This design was run with modified .lib files in place of the original ASAP7 PDK's. Gate delays, capacitances and power were changed (see the excerpt below), so these are not the results of the original ASAP7. The PDK's .lef, .gds and wire RC files are unchanged.

**config.mk**
```make
export PLATFORM = asap7
export DESIGN_NAME = scpad_be_dram_wr_packer
export DESIGN_NICKNAME = d
export VERILOG_FILES = /design/src/rtl/scpad_be_dram_wr_packer_pkg.sv /design/src/rtl/scpad_be_dram_wr_packer.sv
export SDC_FILE = /design/constraint.sdc
export NUM_CORES = 1
export LEC_CHECK = 0
export ABC_CLOCK_PERIOD_IN_PS = 515
export BUFFER_PORTS_ARGS = -buffer_cell BUFx2_ASAP7_75t_R
export CORE_UTILIZATION = 52
export CORNER = TC
export CTS_BUF_LIST = BUFx8_ASAP7_75t_R BUFx16f_ASAP7_75t_R
export CTS_CLUSTER_SIZE = 25
export DETAILED_ROUTE_END_ITERATION = 12
export PLACE_DENSITY = 0.79
export SLEW_MARGIN = 25
export SYNTH_ARGS = -nofsm -noshare
export SYNTH_HDL_FRONTEND = slang
export SYNTH_SLANG_ARGS = --single-unit
export TC_NLDM_LIB_FILES = /design/modified/asap7sc7p5t_AO_RVT_TT_nldm_211120.lib /design/modified/asap7sc7p5t_INVBUF_RVT_TT_nldm_220122.lib /design/modified/asap7sc7p5t_OA_RVT_TT_nldm_211120.lib /design/modified/asap7sc7p5t_SIMPLE_RVT_TT_nldm_211120.lib /design/modified/asap7sc7p5t_SEQ_RVT_TT_nldm_220123.lib
```
**constraint.sdc**
```tcl
# times in ps, capacitances in fF
create_clock -name CLK -period 515 [get_ports CLK]
set_clock_uncertainty 15 [all_clocks]
set_input_delay 25.75 -clock CLK [delete_from_list [all_inputs] [get_ports CLK]]
set_output_delay 25.75 -clock CLK [all_outputs]
set_load 5 [all_outputs]
```
**src/rtl/scpad_be_dram_wr_packer_pkg.sv**
```systemverilog
// ----------------------------------------------------------------------------
// scpad_be_dram_wr_packer_pkg
// Shared scratchpad types and constants used by the backend DRAM write packer.
//   - Geometry of a scratchpad row and of a DRAM write beat.
//   - dram_write_req_t: one beat issued to the DRAM controller write port.
//   - wr_pack_state_t: packer FSM states.
//   - beat_mask(): per-element valid mask of one beat of a partial row.
// ----------------------------------------------------------------------------
package scpad_be_dram_wr_packer_pkg;

  localparam int NUM_COLS          = 32;
  localparam int ELEM_BITS         = 16;
  localparam int MAX_DRAM_BUS_BITS = 64;
  localparam int DRAM_ADDR_WIDTH   = 32;
  localparam int MAX_DIM_WIDTH     = $clog2(NUM_COLS);

  localparam int BEAT_ELEMS      = MAX_DRAM_BUS_BITS / ELEM_BITS;
  localparam int BEAT_BYTES      = MAX_DRAM_BUS_BITS / 8;
  localparam int BEATS_PER_ROW   = NUM_COLS / BEAT_ELEMS;
  localparam int BEAT_IDX_WIDTH  = $clog2(BEATS_PER_ROW);
  localparam int BEAT_ELEM_SHIFT = $clog2(BEAT_ELEMS);
  localparam int BEAT_BYTE_SHIFT = $clog2(BEAT_BYTES);

  typedef logic [NUM_COLS*ELEM_BITS-1:0] scpad_data_t;

  // Same bits as scpad_data_t, viewed as an array of DRAM beats (beat 0 in LSBs).
  typedef logic [BEATS_PER_ROW-1:0][MAX_DRAM_BUS_BITS-1:0] row_beats_t;

  typedef struct packed {
    logic                         valid;
    logic [DRAM_ADDR_WIDTH-1:0]   dram_addr;
    logic [MAX_DRAM_BUS_BITS-1:0] wdata;
    logic [BEAT_ELEMS-1:0]        dram_vector_mask;
  } dram_write_req_t;

  typedef enum logic {
    IDLE = 1'b0,
    SEND = 1'b1
  } wr_pack_state_t;

  // Element j of beat k is live when its column index 4k+j is within the row.
  function automatic logic [BEAT_ELEMS-1:0] beat_mask(
    input logic [BEAT_IDX_WIDTH-1:0] k,
    input logic [MAX_DIM_WIDTH-1:0]  num_cols_m1
  );
    logic [MAX_DIM_WIDTH-1:0] idx;
    beat_mask = '0;
    for (int j = 0; j < BEAT_ELEMS; j++) begin
      idx          = {k, BEAT_ELEM_SHIFT'(j)};
      beat_mask[j] = (idx <= num_cols_m1);
    end
  endfunction

endpackage

```
**src/rtl/scpad_be_dram_wr_packer.sv**
```systemverilog
// ----------------------------------------------------------------------------
// scpad_be_dram_wr_packer
// Takes one scratchpad row read out for a store-to-DRAM and issues it to the
// DRAM controller as a sequence of MAX_DRAM_BUS_BITS-wide write beats, with a
// per-element mask covering the tail of a partial row. One row in flight.
// Ports:
//   CLK, nRST      : clock, synchronous active-low reset
//   row_valid/ready: row offer handshake (ready only while idle)
//   row_data       : row contents, element 0 in the LSBs
//   row_dram_addr  : beat-aligned DRAM byte address of element 0
//   row_num_cols   : number of valid columns minus one
//   wr_req/wr_ready: write beat to the DRAM controller and its acceptance
//   busy           : a row is being sent
//   row_done       : one-cycle pulse after the last beat is accepted
// All outputs are decoded only from registered state.
// ----------------------------------------------------------------------------
module scpad_be_dram_wr_packer
  import scpad_be_dram_wr_packer_pkg::*;
(
  input  logic                       CLK,
  input  logic                       nRST,
  input  logic                       row_valid,
  output logic                       row_ready,
  input  scpad_data_t                row_data,
  input  logic [DRAM_ADDR_WIDTH-1:0] row_dram_addr,
  input  logic [MAX_DIM_WIDTH-1:0]   row_num_cols,
  output dram_write_req_t            wr_req,
  input  logic                       wr_ready,
  output logic                       busy,
  output logic                       row_done
);

  wr_pack_state_t             state_q, state_d;
  row_beats_t                 row_q, row_d;
  logic [DRAM_ADDR_WIDTH-1:0] base_q, base_d;
  logic [MAX_DIM_WIDTH-1:0]   num_cols_m1_q, num_cols_m1_d;
  logic [BEAT_IDX_WIDTH-1:0]  k_q, k_d;
  logic                       row_done_q, row_done_d;

  logic [BEAT_IDX_WIDTH-1:0]  last_beat;
  logic [DRAM_ADDR_WIDTH-1:0] beat_offset;

  // Last beat holds column num_cols_m1; byte offset of beat k is k*BEAT_BYTES.
  always_comb begin
    last_beat   = num_cols_m1_q[MAX_DIM_WIDTH-1:BEAT_ELEM_SHIFT];
    beat_offset = {{(DRAM_ADDR_WIDTH-BEAT_IDX_WIDTH-BEAT_BYTE_SHIFT){1'b0}},
                   k_q, {BEAT_BYTE_SHIFT{1'b0}}};
  end

  // Next-state logic: latch a row in IDLE, step through its beats in SEND.
  always_comb begin
    state_d       = state_q;
    row_d         = row_q;
    base_d        = base_q;
    num_cols_m1_d = num_cols_m1_q;
    k_d           = k_q;
    row_done_d    = 1'b0;
    case (state_q)
      IDLE: begin
        if (row_valid) begin
          state_d       = SEND;
          row_d         = row_data;
          base_d        = row_dram_addr;
          num_cols_m1_d = row_num_cols;
          k_d           = '0;
        end else begin
          state_d = IDLE;
        end
      end
      SEND: begin
        if (wr_ready) begin
          if (k_q == last_beat) begin
            state_d    = IDLE;
            k_d        = '0;
            row_done_d = 1'b1;
          end else begin
            k_d = k_q + BEAT_IDX_WIDTH'(1);
          end
        end else begin
          k_d = k_q;
        end
      end
      default: begin
        state_d = IDLE;
        k_d     = '0;
      end
    endcase
  end

  // State registers; reset aborts any row in flight without a done pulse.
  always_ff @(posedge CLK) begin
    if (!nRST) begin
      state_q       <= IDLE;
      row_q         <= '0;
      base_q        <= '0;
      num_cols_m1_q <= '0;
      k_q           <= '0;
      row_done_q    <= 1'b0;
    end else begin
      state_q       <= state_d;
      row_q         <= row_d;
      base_q        <= base_d;
      num_cols_m1_q <= num_cols_m1_d;
      k_q           <= k_d;
      row_done_q    <= row_done_d;
    end
  end

  // Beat k is a pure function of held registers, so it stays stable under backpressure.
  always_comb begin
    wr_req = '0;
    if (state_q == SEND) begin
      wr_req.valid            = 1'b1;
      wr_req.wdata            = row_q[k_q];
      wr_req.dram_addr        = base_q + beat_offset;
      wr_req.dram_vector_mask = beat_mask(k_q, num_cols_m1_q);
    end else begin
      wr_req.valid = 1'b0;
    end
  end

  // Status outputs decoded from registered state.
  always_comb begin
    row_ready = (state_q == IDLE);
    busy      = (state_q == SEND);
    row_done  = row_done_q;
  end

endmodule

```
**asap7_excerpts/config.mk**
```make
# Excerpt of asap7/config.mk
# The design's config.mk overrides what is set with ?=.
export DONT_USE_CELLS          = *x1p*_ASAP7* *xp*_ASAP7*
export DONT_USE_CELLS          += SDF* ICG*
export IO_PLACER_H             ?= M4
export IO_PLACER_V             ?= M5
export PLACE_DENSITY ?= 0.60
export MIN_ROUTING_LAYER       ?= M2
export MIN_CLK_ROUTING_LAYER   ?= M4
export MAX_ROUTING_LAYER       ?= M7
```
**asap7_excerpts/tech.lef**
```lef
# Excerpt of asap7/lef/asap7_tech_1x_201209.lef
LAYER M2
  TYPE ROUTING ;
  DIRECTION HORIZONTAL ;
  WIDTH 0.018 ;
  PITCH 0.045 0.036 ;
END M2
LAYER M3
  TYPE ROUTING ;
  DIRECTION VERTICAL ;
  PITCH 0.036 ;
  WIDTH 0.018 ;
END M3
LAYER M4
  TYPE ROUTING ;
  DIRECTION HORIZONTAL ;
  PITCH 0.048 ;
  WIDTH 0.024 ;
END M4
LAYER M5
  TYPE ROUTING ;
  DIRECTION VERTICAL ;
  PITCH 0.048 ;
  WIDTH 0.024 ;
END M5
LAYER M6
  TYPE ROUTING ;
  DIRECTION HORIZONTAL ;
  PITCH 0.064 ;
  WIDTH 0.032 ;
END M6
LAYER M7
  TYPE ROUTING ;
  DIRECTION VERTICAL ;
  PITCH 0.064 ;
  WIDTH 0.032 ;
  TYPE ROUTING ;
  DIRECTION VERTICAL ;
END M7
# Excerpt of asap7/lef/asap7sc7p5t_28_R_1x_220121a.lef
SITE asap7sc7p5t
  CLASS CORE ;
  SIZE 0.054 BY 0.270 ;
END asap7sc7p5t
```
**asap7_excerpts/setRC.tcl**
```tcl
# Excerpt of asap7/setRC.tcl
# kohm/um and fF/um, for estimates until the routed wires are extracted.
set_layer_rc -layer M2 -resistance 4.62311E-02 -capacitance 1.84542E-01
set_layer_rc -layer M3 -resistance 3.63251E-02 -capacitance 1.53955E-01
set_layer_rc -layer M4 -resistance 2.03083E-02 -capacitance 1.89434E-01
set_layer_rc -layer M5 -resistance 1.93005E-02 -capacitance 1.71593E-01
set_layer_rc -layer M6 -resistance 1.18619E-02 -capacitance 1.76146E-01
set_layer_rc -layer M7 -resistance 1.25311E-02 -capacitance 1.47030E-01
set_wire_rc -signal -resistance 3.23151E-02 -capacitance 1.73323E-01
set_wire_rc -clock -resistance 5.13971E-02 -capacitance 1.44549E-01
```
**asap7_excerpts/modified/cells.lib**
```liberty
/* modified .lib (not the original values) */
/* An excerpt, not the whole library; the values are the modified ones that the flow read. Cells:
   for some kinds of gate, the type with the most instances after synthesis of the first run. Some
   cells of the worst setup path after layout of the first run are included. Delay tables are given
   for some arcs of that path, cut to the rows and columns near its slews and loads. Of an arc's
   conditions, only those that set its delay on the path are kept. The other tables are samples, cut
   to their first index points. All files have the units and conditions of the first. Everything
   else is left out. */
/* /design/modified/asap7sc7p5t_AO_RVT_TT_nldm_211120.lib (modified) */
library (asap7sc7p5t_AO_RVT_TT_nldm_211120) {
  delay_model : table_lookup;
  capacitive_load_unit (1,ff);
  leakage_power_unit : "1pW";
  time_unit : "1ps";
  voltage_unit : "1V";
  nom_voltage : 0.7;
  lu_table_template (delay_template_7x7_x1) {
    variable_1 : input_net_transition;
    variable_2 : total_output_net_capacitance;
  }
  cell (AOI21x1_ASAP7_75t_R) {
    area : 0.11664;
    leakage_power () {
      value : 172.664;
    }
    pin (Y) {
      direction : output;
      function : "(!A1 * !B) + (!A2 * !B)";
      timing () {
        related_pin : "A1";
        timing_sense : negative_unate;
        timing_type : combinational;
        cell_rise (delay_template_7x7_x1) {
          index_1 ("5, 10");
          index_2 ("0.36, 0.72");
          values ( \
            "13.4873, 16.0096", \
            "15.5461, 18.0444" \
          );
        }
      }
    }
    pin (A1) {
      direction : input;
      capacitance : 0.823265;
    }
    pin (A2) {
      direction : input;
      capacitance : 0.712834;
    }
    pin (B) {
      direction : input;
      capacitance : 0.839434;
    }
  }
}
/* /design/modified/asap7sc7p5t_INVBUF_RVT_TT_nldm_220122.lib (modified) */
library (asap7sc7p5t_INVBUF_RVT_TT_nldm_211120) {
  lu_table_template (delay_template_7x7_x1) {
    variable_1 : input_net_transition;
    variable_2 : total_output_net_capacitance;
  }
  cell (BUFx3_ASAP7_75t_R) {
    area : 0.08748;
    leakage_power () {
      value : 202.59;
    }
    pin (Y) {
      direction : output;
      function : "A";
    }
    pin (A) {
      direction : input;
      capacitance : 0.566631;
    }
  }
  cell (BUFx6f_ASAP7_75t_R) {
    area : 0.1458;
    pin (Y) {
      direction : output;
      function : "A";
      timing () {
        related_pin : "A";
        timing_sense : positive_unate;
        timing_type : combinational;
        cell_rise (delay_template_7x7_x1) {
          index_1 ("20, 40");
          index_2 ("2.88, 5.76");
          values ( \
            "34.5196, 38.7313", \
            "43.243, 47.5837" \
          );
        }
      }
    }
    pin (A) {
      direction : input;
      capacitance : 1.08258;
    }
  }
  cell (INVx1_ASAP7_75t_R) {
    area : 0.04374;
    leakage_power () {
      value : 42.4618;
    }
    pin (Y) {
      direction : output;
      function : "!A";
      timing () {
        related_pin : "A";
        timing_sense : negative_unate;
        timing_type : combinational;
        cell_rise (delay_template_7x7_x1) {
          index_1 ("5, 10, 20");
          index_2 ("0.72, 1.44, 2.88");
          values ( \
            "10.9824, 15.6476, 24.765", \
            "13.832, 18.4693, 27.5275", \
            "18.4332, 24.2771, 33.6517" \
          );
        }
      }
    }
    pin (A) {
      direction : input;
      capacitance : 0.471145;
    }
  }
}
/* /design/modified/asap7sc7p5t_OA_RVT_TT_nldm_211120.lib (modified) */
library (asap7sc7p5t_OA_RVT_TT_nldm_211120) {
  lu_table_template (delay_template_7x7_x1) {
    variable_1 : input_net_transition;
    variable_2 : total_output_net_capacitance;
  }
  power_lut_template (power_template_7x7_x1) {
    variable_1 : input_transition_time;
    variable_2 : total_output_net_capacitance;
  }
  cell (OA211x2_ASAP7_75t_R) {
    area : 0.11664;
    leakage_power () {
      value : 153.693;
    }
    pin (Y) {
      direction : output;
      function : "(A1 * B * C) + (A2 * B * C)";
      internal_power () {
        related_pin : "C";
        when : "(!A1 * A2 * B)";
        rise_power (power_template_7x7_x1) {
          index_1 ("5, 10");
          index_2 ("1.44, 2.88, 5.76");
          values ( \
            "0.195223, 0.201635, 0.209828", \
            "0.193178, 0.199735, 0.208491" \
          );
        }
      }
    }
    pin (A1) {
      direction : input;
      capacitance : 0.400235;
    }
    pin (A2) {
      direction : input;
      capacitance : 0.423865;
    }
    pin (B) {
      direction : input;
      capacitance : 0.322926;
    }
    pin (C) {
      direction : input;
      capacitance : 0.331652;
    }
  }
  cell (OA222x2_ASAP7_75t_R) {
    area : 0.17496;
    pin (Y) {
      direction : output;
      function : "(A1 * B1 * C1) + (A1 * B1 * C2) + (A1 * B2 * C1) + (A1 * B2 * C2) + (A2 * B1 * C1) + (A2 * B1 * C2) + (A2 * B2 * C1) + (A2 * B2 * C2)";
      timing () {
        related_pin : "A1";
        timing_sense : positive_unate;
        timing_type : combinational;
        when : "(!A2 * !B1 * B2 * !C1 * C2)";
        cell_fall (delay_template_7x7_x1) {
          index_1 ("10, 20, 40");
          index_2 ("1.44, 2.88, 5.76");
          values ( \
            "51.2011, 57.6886, 68.5676", \
            "56.3725, 63.1077, 74.0279", \
            "67.0727, 73.8898, 84.7817" \
          );
        }
      }
    }
    pin (A1) {
      direction : input;
      capacitance : 0.483038;
    }
    pin (A2) {
      direction : input;
      capacitance : 0.447253;
    }
    pin (B1) {
      direction : input;
      capacitance : 0.44657;
    }
    pin (B2) {
      direction : input;
      capacitance : 0.409108;
    }
    pin (C1) {
      direction : input;
      capacitance : 0.449755;
    }
    pin (C2) {
      direction : input;
      capacitance : 0.422453;
    }
  }
}
/* /design/modified/asap7sc7p5t_SIMPLE_RVT_TT_nldm_211120.lib (modified) */
library (asap7sc7p5t_SIMPLE_RVT_TT_nldm_211120) {
  lu_table_template (delay_template_7x7_x1) {
    variable_1 : input_net_transition;
    variable_2 : total_output_net_capacitance;
  }
  power_lut_template (power_template_7x7_x1) {
    variable_1 : input_transition_time;
    variable_2 : total_output_net_capacitance;
  }
  cell (AND3x1_ASAP7_75t_R) {
    area : 0.08748;
    leakage_power () {
      value : 79.6004;
    }
    pin (Y) {
      direction : output;
      function : "(A * B * C)";
      timing () {
        related_pin : "C";
        timing_sense : positive_unate;
        timing_type : combinational;
        cell_rise (delay_template_7x7_x1) {
          index_1 ("20, 40, 80");
          index_2 ("1.44, 2.88");
          values ( \
            "44.6525, 54.3207", \
            "49.1427, 58.9561", \
            "55.9297, 65.9257" \
          );
        }
      }
    }
    pin (A) {
      direction : input;
      capacitance : 0.395136;
    }
    pin (B) {
      direction : input;
      capacitance : 0.37052;
    }
    pin (C) {
      direction : input;
      capacitance : 0.370034;
    }
  }
  cell (FAx1_ASAP7_75t_R) {
    area : 0.20412;
    leakage_power () {
      value : 199.458;
    }
    pin (CON) {
      direction : output;
      function : "(!A * !B) + (!A * !CI) + (!B * !CI)";
      timing () {
        related_pin : "A";
        timing_sense : negative_unate;
        timing_type : combinational;
        cell_rise (delay_template_7x7_x1) {
          index_1 ("5, 10");
          index_2 ("0.72, 1.44");
          values ( \
            "37.8871, 49.0012", \
            "41.043, 52.2631" \
          );
        }
      }
    }
    pin (SN) {
      direction : output;
      function : "(A * B * !CI) + (A * !B * CI) + (!A * B * CI) + (!A * !B * !CI)";
    }
    pin (A) {
      direction : input;
      capacitance : 1.31541;
    }
    pin (B) {
      direction : input;
      capacitance : 1.43763;
    }
    pin (CI) {
      direction : input;
      capacitance : 1.07601;
    }
  }
  cell (NAND2x1_ASAP7_75t_R) {
    area : 0.08748;
    leakage_power () {
      value : 111.307;
    }
    pin (Y) {
      direction : output;
      function : "(!A) + (!B)";
      timing () {
        related_pin : "B";
        timing_sense : negative_unate;
        timing_type : combinational;
        cell_rise (delay_template_7x7_x1) {
          index_1 ("20, 40, 80");
          index_2 ("0.72, 1.44");
          values ( \
            "22.7574, 28.6936", \
            "30.3968, 38.496", \
            "41.3011, 52.491" \
          );
        }
      }
      internal_power () {
        related_pin : "B";
        rise_power (power_template_7x7_x1) {
          index_1 ("5, 10");
          index_2 ("0.72, 1.44");
          values ( \
            "0.368401, 0.383055", \
            "0.353907, 0.365389" \
          );
        }
      }
    }
    pin (A) {
      direction : input;
      capacitance : 0.643619;
    }
    pin (B) {
      direction : input;
      capacitance : 0.643715;
    }
  }
  cell (NOR2x1_ASAP7_75t_R) {
    area : 0.08748;
    leakage_power () {
      value : 114.067;
    }
    pin (Y) {
      direction : output;
      function : "(!A * !B)";
      timing () {
        related_pin : "A";
        timing_sense : negative_unate;
        timing_type : combinational;
        cell_rise (delay_template_7x7_x1) {
          index_1 ("5, 10");
          index_2 ("0.72, 1.44, 2.88");
          values ( \
            "10.9205, 14.2217, 20.7252", \
            "12.6897, 16.017, 22.5543" \
          );
        }
      }
    }
    pin (A) {
      direction : input;
      capacitance : 0.660898;
    }
    pin (B) {
      direction : input;
      capacitance : 0.671339;
    }
  }
  cell (OR3x1_ASAP7_75t_R) {
    area : 0.08748;
    leakage_power () {
      value : 120.52;
    }
    pin (Y) {
      direction : output;
      function : "(A) + (B) + (C)";
    }
    pin (A) {
      direction : input;
      capacitance : 0.479122;
    }
    pin (B) {
      direction : input;
      capacitance : 0.44798;
    }
    pin (C) {
      direction : input;
      capacitance : 0.448212;
    }
  }
  cell (OR5x1_ASAP7_75t_R) {
    area : 0.11664;
    pin (Y) {
      direction : output;
      function : "(A) + (B) + (C) + (D) + (E)";
      timing () {
        related_pin : "D";
        timing_sense : positive_unate;
        timing_type : combinational;
        cell_fall (delay_template_7x7_x1) {
          index_1 ("10, 20, 40");
          index_2 ("0.72, 1.44, 2.88");
          values ( \
            "46.7424, 51.377, 58.776", \
            "48.8037, 53.4201, 60.8445", \
            "52.424, 57.0538, 64.4565" \
          );
        }
      }
    }
    pin (A) {
      direction : input;
      capacitance : 0.418495;
    }
    pin (B) {
      direction : input;
      capacitance : 0.38043;
    }
    pin (C) {
      direction : input;
      capacitance : 0.379085;
    }
    pin (D) {
      direction : input;
      capacitance : 0.379595;
    }
    pin (E) {
      direction : input;
      capacitance : 0.409815;
    }
  }
  cell (XOR2x2_ASAP7_75t_R) {
    area : 0.16038;
    leakage_power () {
      value : 318.262;
    }
    pin (Y) {
      direction : output;
      function : "(A * !B) + (!A * B)";
      timing () {
        related_pin : "A";
        timing_sense : positive_unate;
        timing_type : combinational;
        when : "!B";
        cell_rise (delay_template_7x7_x1) {
          index_1 ("5, 10");
          index_2 ("1.44, 2.88");
          values ( \
            "33.8201, 39.5558", \
            "35.5912, 41.323" \
          );
        }
      }
    }
    pin (A) {
      direction : input;
      capacitance : 0.644586;
    }
    pin (B) {
      direction : input;
      capacitance : 0.680422;
    }
  }
}
/* /design/modified/asap7sc7p5t_SEQ_RVT_TT_nldm_220123.lib (modified) */
library (asap7sc7p5t_SEQ_RVT_TT_nldm_220123) {
  lu_table_template (delay_template_7x7) {
    variable_1 : input_net_transition;
    variable_2 : total_output_net_capacitance;
  }
  power_lut_template (passive_power_template_7x1) {
    variable_1 : input_transition_time;
  }
  cell (DFFHQNx1_ASAP7_75t_R) {
    area : 0.2916;
    leakage_power () {
      value : 259.603;
    }
    pin (QN) {
      direction : output;
      function : "IQN";
    }
    pin (CLK) {
      direction : input;
      capacitance : 0.446252;
      internal_power () {
        when : "(!D * !QN)";
        fall_power (passive_power_template_7x1) {
          index_1 ("5, 10");
          values ( \
            "0.797633, 0.792863" \
          );
        }
      }
    }
    pin (D) {
      direction : input;
      capacitance : 0.525293;
    }
    ff (IQN,IQNN) {
      clocked_on : "CLK";
      next_state : "!D";
    }
  }
  cell (DFFHQNx3_ASAP7_75t_R) {
    area : 0.32076;
    pin (QN) {
      direction : output;
      function : "IQN";
      timing () {
        related_pin : "CLK";
        timing_sense : non_unate;
        timing_type : rising_edge;
        cell_fall (delay_template_7x7) {
          index_1 ("20, 40");
          index_2 ("2.88, 5.76");
          values ( \
            "136.921, 151.184", \
            "147.223, 161.484" \
          );
        }
      }
    }
    pin (CLK) {
      direction : input;
      capacitance : 0.446746;
    }
    pin (D) {
      direction : input;
      capacitance : 0.525159;
    }
    ff (IQN,IQNN) {
      clocked_on : "CLK";
      next_state : "!D";
    }
  }
}
```
Results with the modified .lib:
# ---- The excerpt's cells in the synthesized netlist of the first run
# cell n area_um2
set synth_cells_by_type {}
lappend synth_cells_by_type {NAND2x1 813 71.121}
lappend synth_cells_by_type {OA211x2 808 94.245}
lappend synth_cells_by_type {DFFHQNx1 554 161.546}
lappend synth_cells_by_type {BUFx3 430 37.616}
lappend synth_cells_by_type {INVx1 264 11.547}
lappend synth_cells_by_type {OR3x1 146 12.772}
lappend synth_cells_by_type {BUFx6f 142 20.704}
lappend synth_cells_by_type {AND3x1 81 7.086}
lappend synth_cells_by_type {XOR2x2 11 1.764}
lappend synth_cells_by_type {NOR2x1 8 0.700}
lappend synth_cells_by_type {AOI21x1 4 0.467}
lappend synth_cells_by_type {OR5x1 3 0.350}
lappend synth_cells_by_type {FAx1 1 0.204}
lappend synth_cells_by_type {OA222x2 1 0.175}
lappend synth_cells_by_type {{other types (15)} 413 35.313}
lappend synth_cells_by_type {{all cells} 3679 455.610}

# ---- Worst setup path after layout of the first run, arc by arc
# Loads are pin plus wire capacitance. Wire resistance can move a delay away from a plain table lookup.
dict set report layout_launch {
  kind {register to output}
  launch_clock_arrival_ps 171.5
}
# cell arc edge_in_out wire_delay_in_ps input_slew_ps output_load_fF cell_delay_ps
set layout_path_arcs {}
lappend layout_path_arcs {DFFHQNx3 {CLK to QN} {rise to fall} 0.0 29.6 3.70 145.9}
lappend layout_path_arcs {BUFx4f {A to Y} {fall to fall} 0.1 61.6 7.49 67.0}
lappend layout_path_arcs {OA222x2 {A1 to Y} {fall to fall} 1.7 34.7 1.34 63.7}
lappend layout_path_arcs {OR4x1 {C to Y} {fall to fall} 0.1 24.6 4.76 58.5}
lappend layout_path_arcs {BUFx6f {A to Y} {fall to fall} 0.7 44.6 4.49 51.6}
lappend layout_path_arcs {OR5x1 {D to Y} {fall to fall} 0.3 19.6 1.28 52.3}
lappend layout_path_arcs {NAND2x1 {B to Y} {fall to rise} 0.2 21.0 0.57 21.9}
lappend layout_path_arcs {AND3x1 {C to Y} {rise to rise} 0.1 39.2 1.73 50.8}
lappend layout_path_arcs {BUFx6f {A to Y} {rise to rise} 0.2 33.4 5.62 44.0}
dict set report layout_capture {
  arrival_ps 731.7
  required_ps 474.2
  path_slack_ps -257.5
}

Results with the modified .lib:
==> results.sh, run 1 <==
export IMPL_ir_drop_mv=3.87
export IMPL_fmax_ghz=1.29
export IMPL_numPortBuffers=656
export IMPL_crit_fanout=5
export IMPL_route_m3_wl_um=7810
export IMPL_vias_per_cell=7.60
export IMPL_overflow=0
export IMPL_fill_cells=2988
export IMPL_p_sw_share_pct=20.5
export IMPL_combPwrFrac_pct=26.9
export IMPL_status="finished, violations left"
export IMPL_p_sw_mw=0.911
export IMPL_pwr_share_seq_pct=45.4
export IMPL_syn_inst=3679
export IMPL_crit_type="reg -> out"
export IMPL_core_um2=869
export IMPL_cpMostUsedCell="BUFx6f"
export IMPL_final_hold_violation_count=271
export IMPL_dr_pass1_iters=5
export IMPL_grt_pass1_vias=31900
export IMPL_grt_max_degree=117
export IMPL_final_hold_worst_slack_ps=-45.6
export IMPL_row_count=109
export IMPL_yosys_area_top_type="DFFHQNx1"
export IMPL_cts_buffers=34
export IMPL_cp_arrival_ps=732
export IMPL_first_iter_violations=1234
export IMPL_initial_core_util_pct=52.4
export IMPL_insertion_delay_ps=173
export IMPL_finalSetupViolCount=150
export IMPL_syn_num_nets=4233
export IMPL_worst_pin_slew_ps=243
export IMPL_critPathSlowestCell="DFFHQNx3"
export IMPL_path_delay_family="simple AND/OR/NAND/NOR gates"
export IMPL_fin_crit_ps=772
export IMPL_ys_seq_area_share_pct=35.5
export IMPL_route_m4_wl_um=2290
export IMPL_finalCritPeriodShare_pct=150
export IMPL_cts_buffer_depth=3
export IMPL_ys_warn_count=1
export IMPL_grt_pass1_wl_um=17900
export IMPL_critPathBufInv=3
export IMPL_layout_drive_gt1_share_pct=64.8
export IMPL_ant_nets=0
export IMPL_synth_area_um2=456
export IMPL_die_h_um=31.6
export IMPL_p_int_mw=3.54
export IMPL_post_dp_cell_area_um2=437
export IMPL_boundaryPins=657
export IMPL_synthDistinctLibCells=29
export IMPL_critPathLaunchType="register"
export IMPL_tns_ps=-22397
export IMPL_cts_root_buf="BUFx8"
export IMPL_totalWireLength_um=15800
export IMPL_wl_per_cell_um=2.83
export IMPL_clkSinkCount=554
export IMPL_timing_final_ws_setup_ps=-257
export IMPL_grt_use_total_pct=14.1
export IMPL_wl_m2_um=4680
export IMPL_max_cap_violations=0
export IMPL_multi_input_area_um2=197
export IMPL_slew_headroom_pct=23.9
export IMPL_ys_top_cells_by_area="DFFHQNx1 35%, OA211x2 21%, NAND2x1 16%, BUFx3 8.3%, BUFx2 5.4%"
export IMPL_place_detailed_hpwl_um=7980
export IMPL_p_leak_nw=581
export IMPL_hold_class="in -> reg"
export IMPL_syn_avg_cell_area_um2=0.124
export IMPL_synth_seq_cells=554
export IMPL_end_kind="output pin"
export IMPL_layout_commonest_cell="BUFx2"
export IMPL_slowest_delay_ps=146
export IMPL_layout_nets=5856
export IMPL_p_clk_share_pct=27.7
export IMPL_area_growth_pct=29.9
export IMPL_design_area_um2=592
export IMPL_clkTransAtPathRegs_ps=30
export IMPL_rsz0062_at_grt="true"
export IMPL_pre_cts_slack_ps=-86.2
export IMPL_post_route_drc_count=0
export IMPL_dieArea_um2=999
export IMPL_path_cells="BUFx4f > OA222x2 > OR4x1 > BUFx6f > OR5x1 > NAND2x1 > AND3x1 > BUFx6f"
export IMPL_worst_ep_required_time_ps=474
export IMPL_tritoncts="done"
export IMPL_synth_top_cell_area_share_pct=35.5
export IMPL_htreeDepth=2
export IMPL_gp_congestion=0.607
export IMPL_n_antenna_cell=0
export IMPL_p_per_area_mw_per_mm2=7520
export IMPL_seqCellArea_um2=162
export IMPL_slew_violations=0
export IMPL_die_w_um=31.6
export IMPL_final_cell_mix="2,274 x BUFx2, 808 x OA211x2, 796 x NAND2x1"
export IMPL_vias=42500
export IMPL_violations="negative hold slack, negative setup slack"
==> tightest hold or removal path, cell delays in order <==
cell,delay (ps)
BUFx2,26
BUFx2,32
BUFx2,32
OA211x2,52
==> power groups by stage <==
stage	logic, mW	registers [mW]	clock network, mW
6_report	1.20	2.02	1.23
5_1_grt	1.22	2.02	1.26
4_1_cts	0.942	2.01	1.22
3_5_place_dp	0.745	2.08	0
3_3_place_gp	0.740	2.08	0
2_1_floorplan	0.879	2.07	0
==> routing by layer <==
layer  track usage, %  up-vias  part of all wire [%]
M1                  -    15000                     -
M2               33.6    21900                    30
M3               26.4     4775                    49
M4               4.65      835                    14
M5               4.59       14                   6.5
M6                  0        6                 0.044
M7                  0        -                 0.076
==> final cells by class <==
cell class	instances	area share, %
Sequential cell	554	27.3
Inverter	264	1.97
Multi-Input combinational cell	1934	33.2
Clock inverter	24	0.426
Clock buffer	35	1.77
Timing Repair Buffer	2514	34.0
Tap cell	273	1.34
==> cells in the mapped netlist (all sizes together) <==
master / instances
OA222: 1
AND3: 81
XNOR2: 6
AOI211: 1
AO22: 2
NAND2: 814
AND4: 1
DFFHQN: 554
AND2: 15
XOR2: 11
BUF: 927
FA: 1
OA21: 2
NOR2: 8
MAJ: 1
OAI21: 10
AOI21: 4
OR3: 146
AO21: 1
INV: 264
OR2: 8
OA211: 808
OR4: 10
OR5: 3
==> repair_timing <==
| item | CTS | global route |
|---|---|---|
| setup buffers | 5 | 2 |
| hold endpoints to repair | 554 | 554 |
| hold buffers | 776 | 934 |
| pin swaps | 18 | 32 |
| gates cloned | 17 | 13 |
| resized for setup | 224 | 98 |
| endpoints found under the setup margin | 109 | 279 |
==> flip-flops by register name, summed over array words and instances, names as in the netlist <==
register,cells
base_q,32
busy,1
k_q,3
num_cols_m1_q,5
row_done,1
row_q,512
==> cell families after synthesis <==
logic type / count (synthesis) / synth area share [%]
buffers and inverters: 1191 / 21.7
AOI/OAI and AO/OA: 829 / 21.2
xor gates and xnor gates: 17 / 0.598
and+or+nand+nor: 1086 / 20.9
DFF: 554 / 35.5
adders and majority gates: 2 / 0.0736
==> path summary, 6_finish.rpt <==
path / from / slack [ps] / end / depth (start not counted)
hold / removal: row_data[304] / -46 / row_q[304]$_SDFFE_PN0P_ / 4
setup / recovery: k_q[0]$_SDFFE_PN0P_ / -257 / wr_req[86] / 8
hold reg to reg: row_q[385]$_SDFFE_PN0P_ / 134 / row_q[385]$_SDFFE_PN0P_ / 2
setup reg to reg: busy$_SDFF_PN0_ / -21 / row_q[306]$_SDFFE_PN0P_ / 5
==> per-stage QoR <==
stage               hold WS (ps)  cells  power (mW)  utilization (%)
floorplan                   18.3   3679        2.95                -
global route               -54.1   5598        4.50             68.1
CTS                         -117   4648        4.17             59.5
global placement            59.6   3791        2.82             50.3
finish                     -45.6   5598        4.45             68.1
detailed placement          61.0   3791        2.83             50.3
Power figures use the tool's default switching activity.
==> run 2: changes to the inputs <==
--- a/config.mk
+++ b/config.mk
@@ -5,7 +5,7 @@
 export SDC_FILE = /design/constraint.sdc
 export NUM_CORES = 1
 export LEC_CHECK = 0
-export ABC_CLOCK_PERIOD_IN_PS = 515
+export ABC_CLOCK_PERIOD_IN_PS = 620
 export BUFFER_PORTS_ARGS = -buffer_cell BUFx2_ASAP7_75t_R
 export CORE_UTILIZATION = 52
 export CORNER = TC
==> constraint.sdc (replaced) <==
# times in ps, capacitances in fF
create_clock -name CLK -period 620 [get_ports CLK]
set_clock_uncertainty 15 [all_clocks]
set_input_delay 31 -clock CLK [delete_from_list [all_inputs] [get_ports CLK]]
set_output_delay 31 -clock CLK [all_outputs]
set_load 5 [all_outputs]
Results with the modified .lib:
==> run 2 against run 1 <==
The run still ends with negative hold slack, negative setup slack unresolved. Via count decreased by 3.5%. Clock-buffer cell count up 2. Register-to-register slack better by 16 ps. Die area unchanged. Setup slack gained 110 ps. Flip-flop and latch count stayed put. Sequential share of layout area up 0.43 points. First-iteration DRC count grew 7.3%. Largest cell class is now multi-input gates. Routed wire length shrank 5.5%. Largest power group unchanged. Non-clock buffer count fell by 91. Power fell by 16%. Final cell count decreased by 1.6%.
==> results.sh, run 2 (synthesis results as in run 1) <==
export IMPL_status="finished, violations left"
export IMPL_violations="negative hold slack, negative setup slack"
export IMPL_crit_fanout=8
export IMPL_worst_ep_required_time_ps=574
export IMPL_use_m2_pct=33.7
export IMPL_worst_pin_slew_ps=270
export IMPL_cp_arrival_ps=718
export IMPL_fin_crit_ps=764
export IMPL_totalWireLength_um=15000
export IMPL_dr_pass1_iters=6
export IMPL_grt_pass1_vias=31100
export IMPL_timing_final_ws_setup_ps=-144
export IMPL_slew_headroom_pct=15.5
export IMPL_ir_drop_mv=3.82
export IMPL_gp_congestion=0.606
export IMPL_final_hold_worst_slack_ps=-35.3
export IMPL_r2r_start="busy$_SDFF_PN0_"
export IMPL_initial_core_util_pct=52.4
export IMPL_boundaryPins=657
export IMPL_insertion_delay_ps=174
export IMPL_post_route_drc_count=0
export IMPL_grt_use_m4_pct=5.54
export IMPL_core_um2=869
export IMPL_slew_violations=0
export IMPL_grt_max_degree=118
export IMPL_pre_cts_slack_ps=22.4
export IMPL_top_usage_layer="M2"
export IMPL_hold_end="row_q[436]$_SDFFE_PN0P_"
export IMPL_finalCritPeriodShare_pct=123
export IMPL_dieArea_um2=999
export IMPL_end_kind="output pin"
export IMPL_clkSinkCount=554
export IMPL_grt_pass1_wl_um=17900
export IMPL_die_w_um=31.6
export IMPL_area_growth_pct=27.9
export IMPL_crit_type="reg -> out"
export IMPL_startpoint="k_q[1]$_SDFFE_PN0P_"
export IMPL_tritoncts="done"
export IMPL_first_iter_violations=1324
export IMPL_hold_class="in -> reg"
export IMPL_n_antenna_cell=0
export IMPL_die_h_um=31.6
export IMPL_final_hold_violation_count=282
export IMPL_place_detailed_hpwl_um=7980
export IMPL_grt_use_total_pct=14.2
export IMPL_r2r_cells=6
export IMPL_numPortBuffers=656
export IMPL_cts_buffer_depth=3
export IMPL_fmax_ghz=1.31
export IMPL_holdPathStages=4
export IMPL_clkTransAtPathRegs_ps=32
export IMPL_final_core_util_pct=67.0
export IMPL_hp_start="row_data[436]"
export IMPL_vias=41100
export IMPL_max_cap_violations=0
export IMPL_htreeDepth=2
export IMPL_m3_usage_pct=25.3
export IMPL_ff2ff_setup_slack_ps=-5
export IMPL_final_cell_mix="2,245 x BUFx2, 808 x OA211x2, 788 x NAND2x1"
export IMPL_p_leak_nw=573
export IMPL_cts_buffers=34
export IMPL_post_dp_cell_area_um2=431
export IMPL_rsz0062_at_grt="true"
export IMPL_power_mw=3.75
export IMPL_top_regs="row_q (512), base_q (32), num_cols_m1_q (5)"
export IMPL_overflow=0
export IMPL_cts_root_buf="BUFx8"
export IMPL_largest_reg_flops=512
export IMPL_row_count=109
export IMPL_p_per_area_mw_per_mm2=6430
export IMPL_layout_drive_gt1_share_pct=64.4
export IMPL_ant_nets=0
export IMPL_largest_register="row_q"
export IMPL_layout_commonest_cell="BUFx2"
export IMPL_critPathLaunchType="register"
export IMPL_layout_nets=5766
export IMPL_reg2reg_to="row_q[500]$_SDFFE_PN0P_"
export IMPL_design_area_um2=583
export IMPL_wl_per_cell_um=2.72
export IMPL_vias_per_cell=7.45
export IMPL_finalSetupViolCount=104
-- run 2: worst max-delay path: stages, from the launching register on --
cell and delay (ps):
DFFHQNx3 159, BUFx6f 61, OA222x2 63, OR4x2 60, OR4x2 66, OAI21x1 29
OA211x2 59, BUFx6f 44
-- run 2: how the worst max path moves through the flow --
stage / endpoint / cells past startpoint / slack, ps
floorplan: wr_req[85] / 10 / 8
global placement: wr_req[33] / 7 / 28
detailed placement: wr_req[33] / 7 / 22
global route: wr_req[94] / 7 / -162
CTS: wr_req[85] / 8 / -136
finish: wr_req[94] / 7 / -144
-- run 2: repair_timing --
item / 4_1_cts / 5_1_grt
pin swaps: 38 / 29
setup buffers: 6 / 5
hold endpoints to repair: 554 / 554
cloned: 6 / 4
hold buffers: 765 / 919
setup endpoints to repair: 99 / 103
resized for setup: 212 / 76
-- run 2: final cells by class --
| type | instances | area (um^2) |
|---|---|---|
| fillers | 3178 | 286 |
| multi-input cells | 1935 | 197 |
| repair buffers | 2423 | 190 |
| flip-flops and latches | 554 | 162 |
| inverters | 264 | 12.0 |
| clock buffers | 37 | 11.1 |
| well taps | 273 | 7.96 |
| clock inverters | 24 | 2.58 |
-- run 2: where the power goes --
group	total [mW]	switching (mW)	internal, mW	leakage (nW)
Sequential	1.68	0.0629	1.62	142
Clock	1.06	0.387	0.672	19.2
Combinational	1.01	0.299	0.709	411
-- run 2: metal layers --
layer / wire, um / share of wire (%)
M7: 16 / 0.11
M6: 28 / 0.19
M5: 894 / 6.0
M4: 2310 / 15
M3: 7150 / 48
M2: 4560 / 30
-- run 2: through the flow --
stage / TNS [ps] / cells
2_1_floorplan: 0 / 3679
3_3_place_gp: 0 / 3741
3_5_place_dp: 0 / 3741
4_1_cts: -10637 / 4579
5_1_grt: -13528 / 5510
6_report: -11153 / 5510
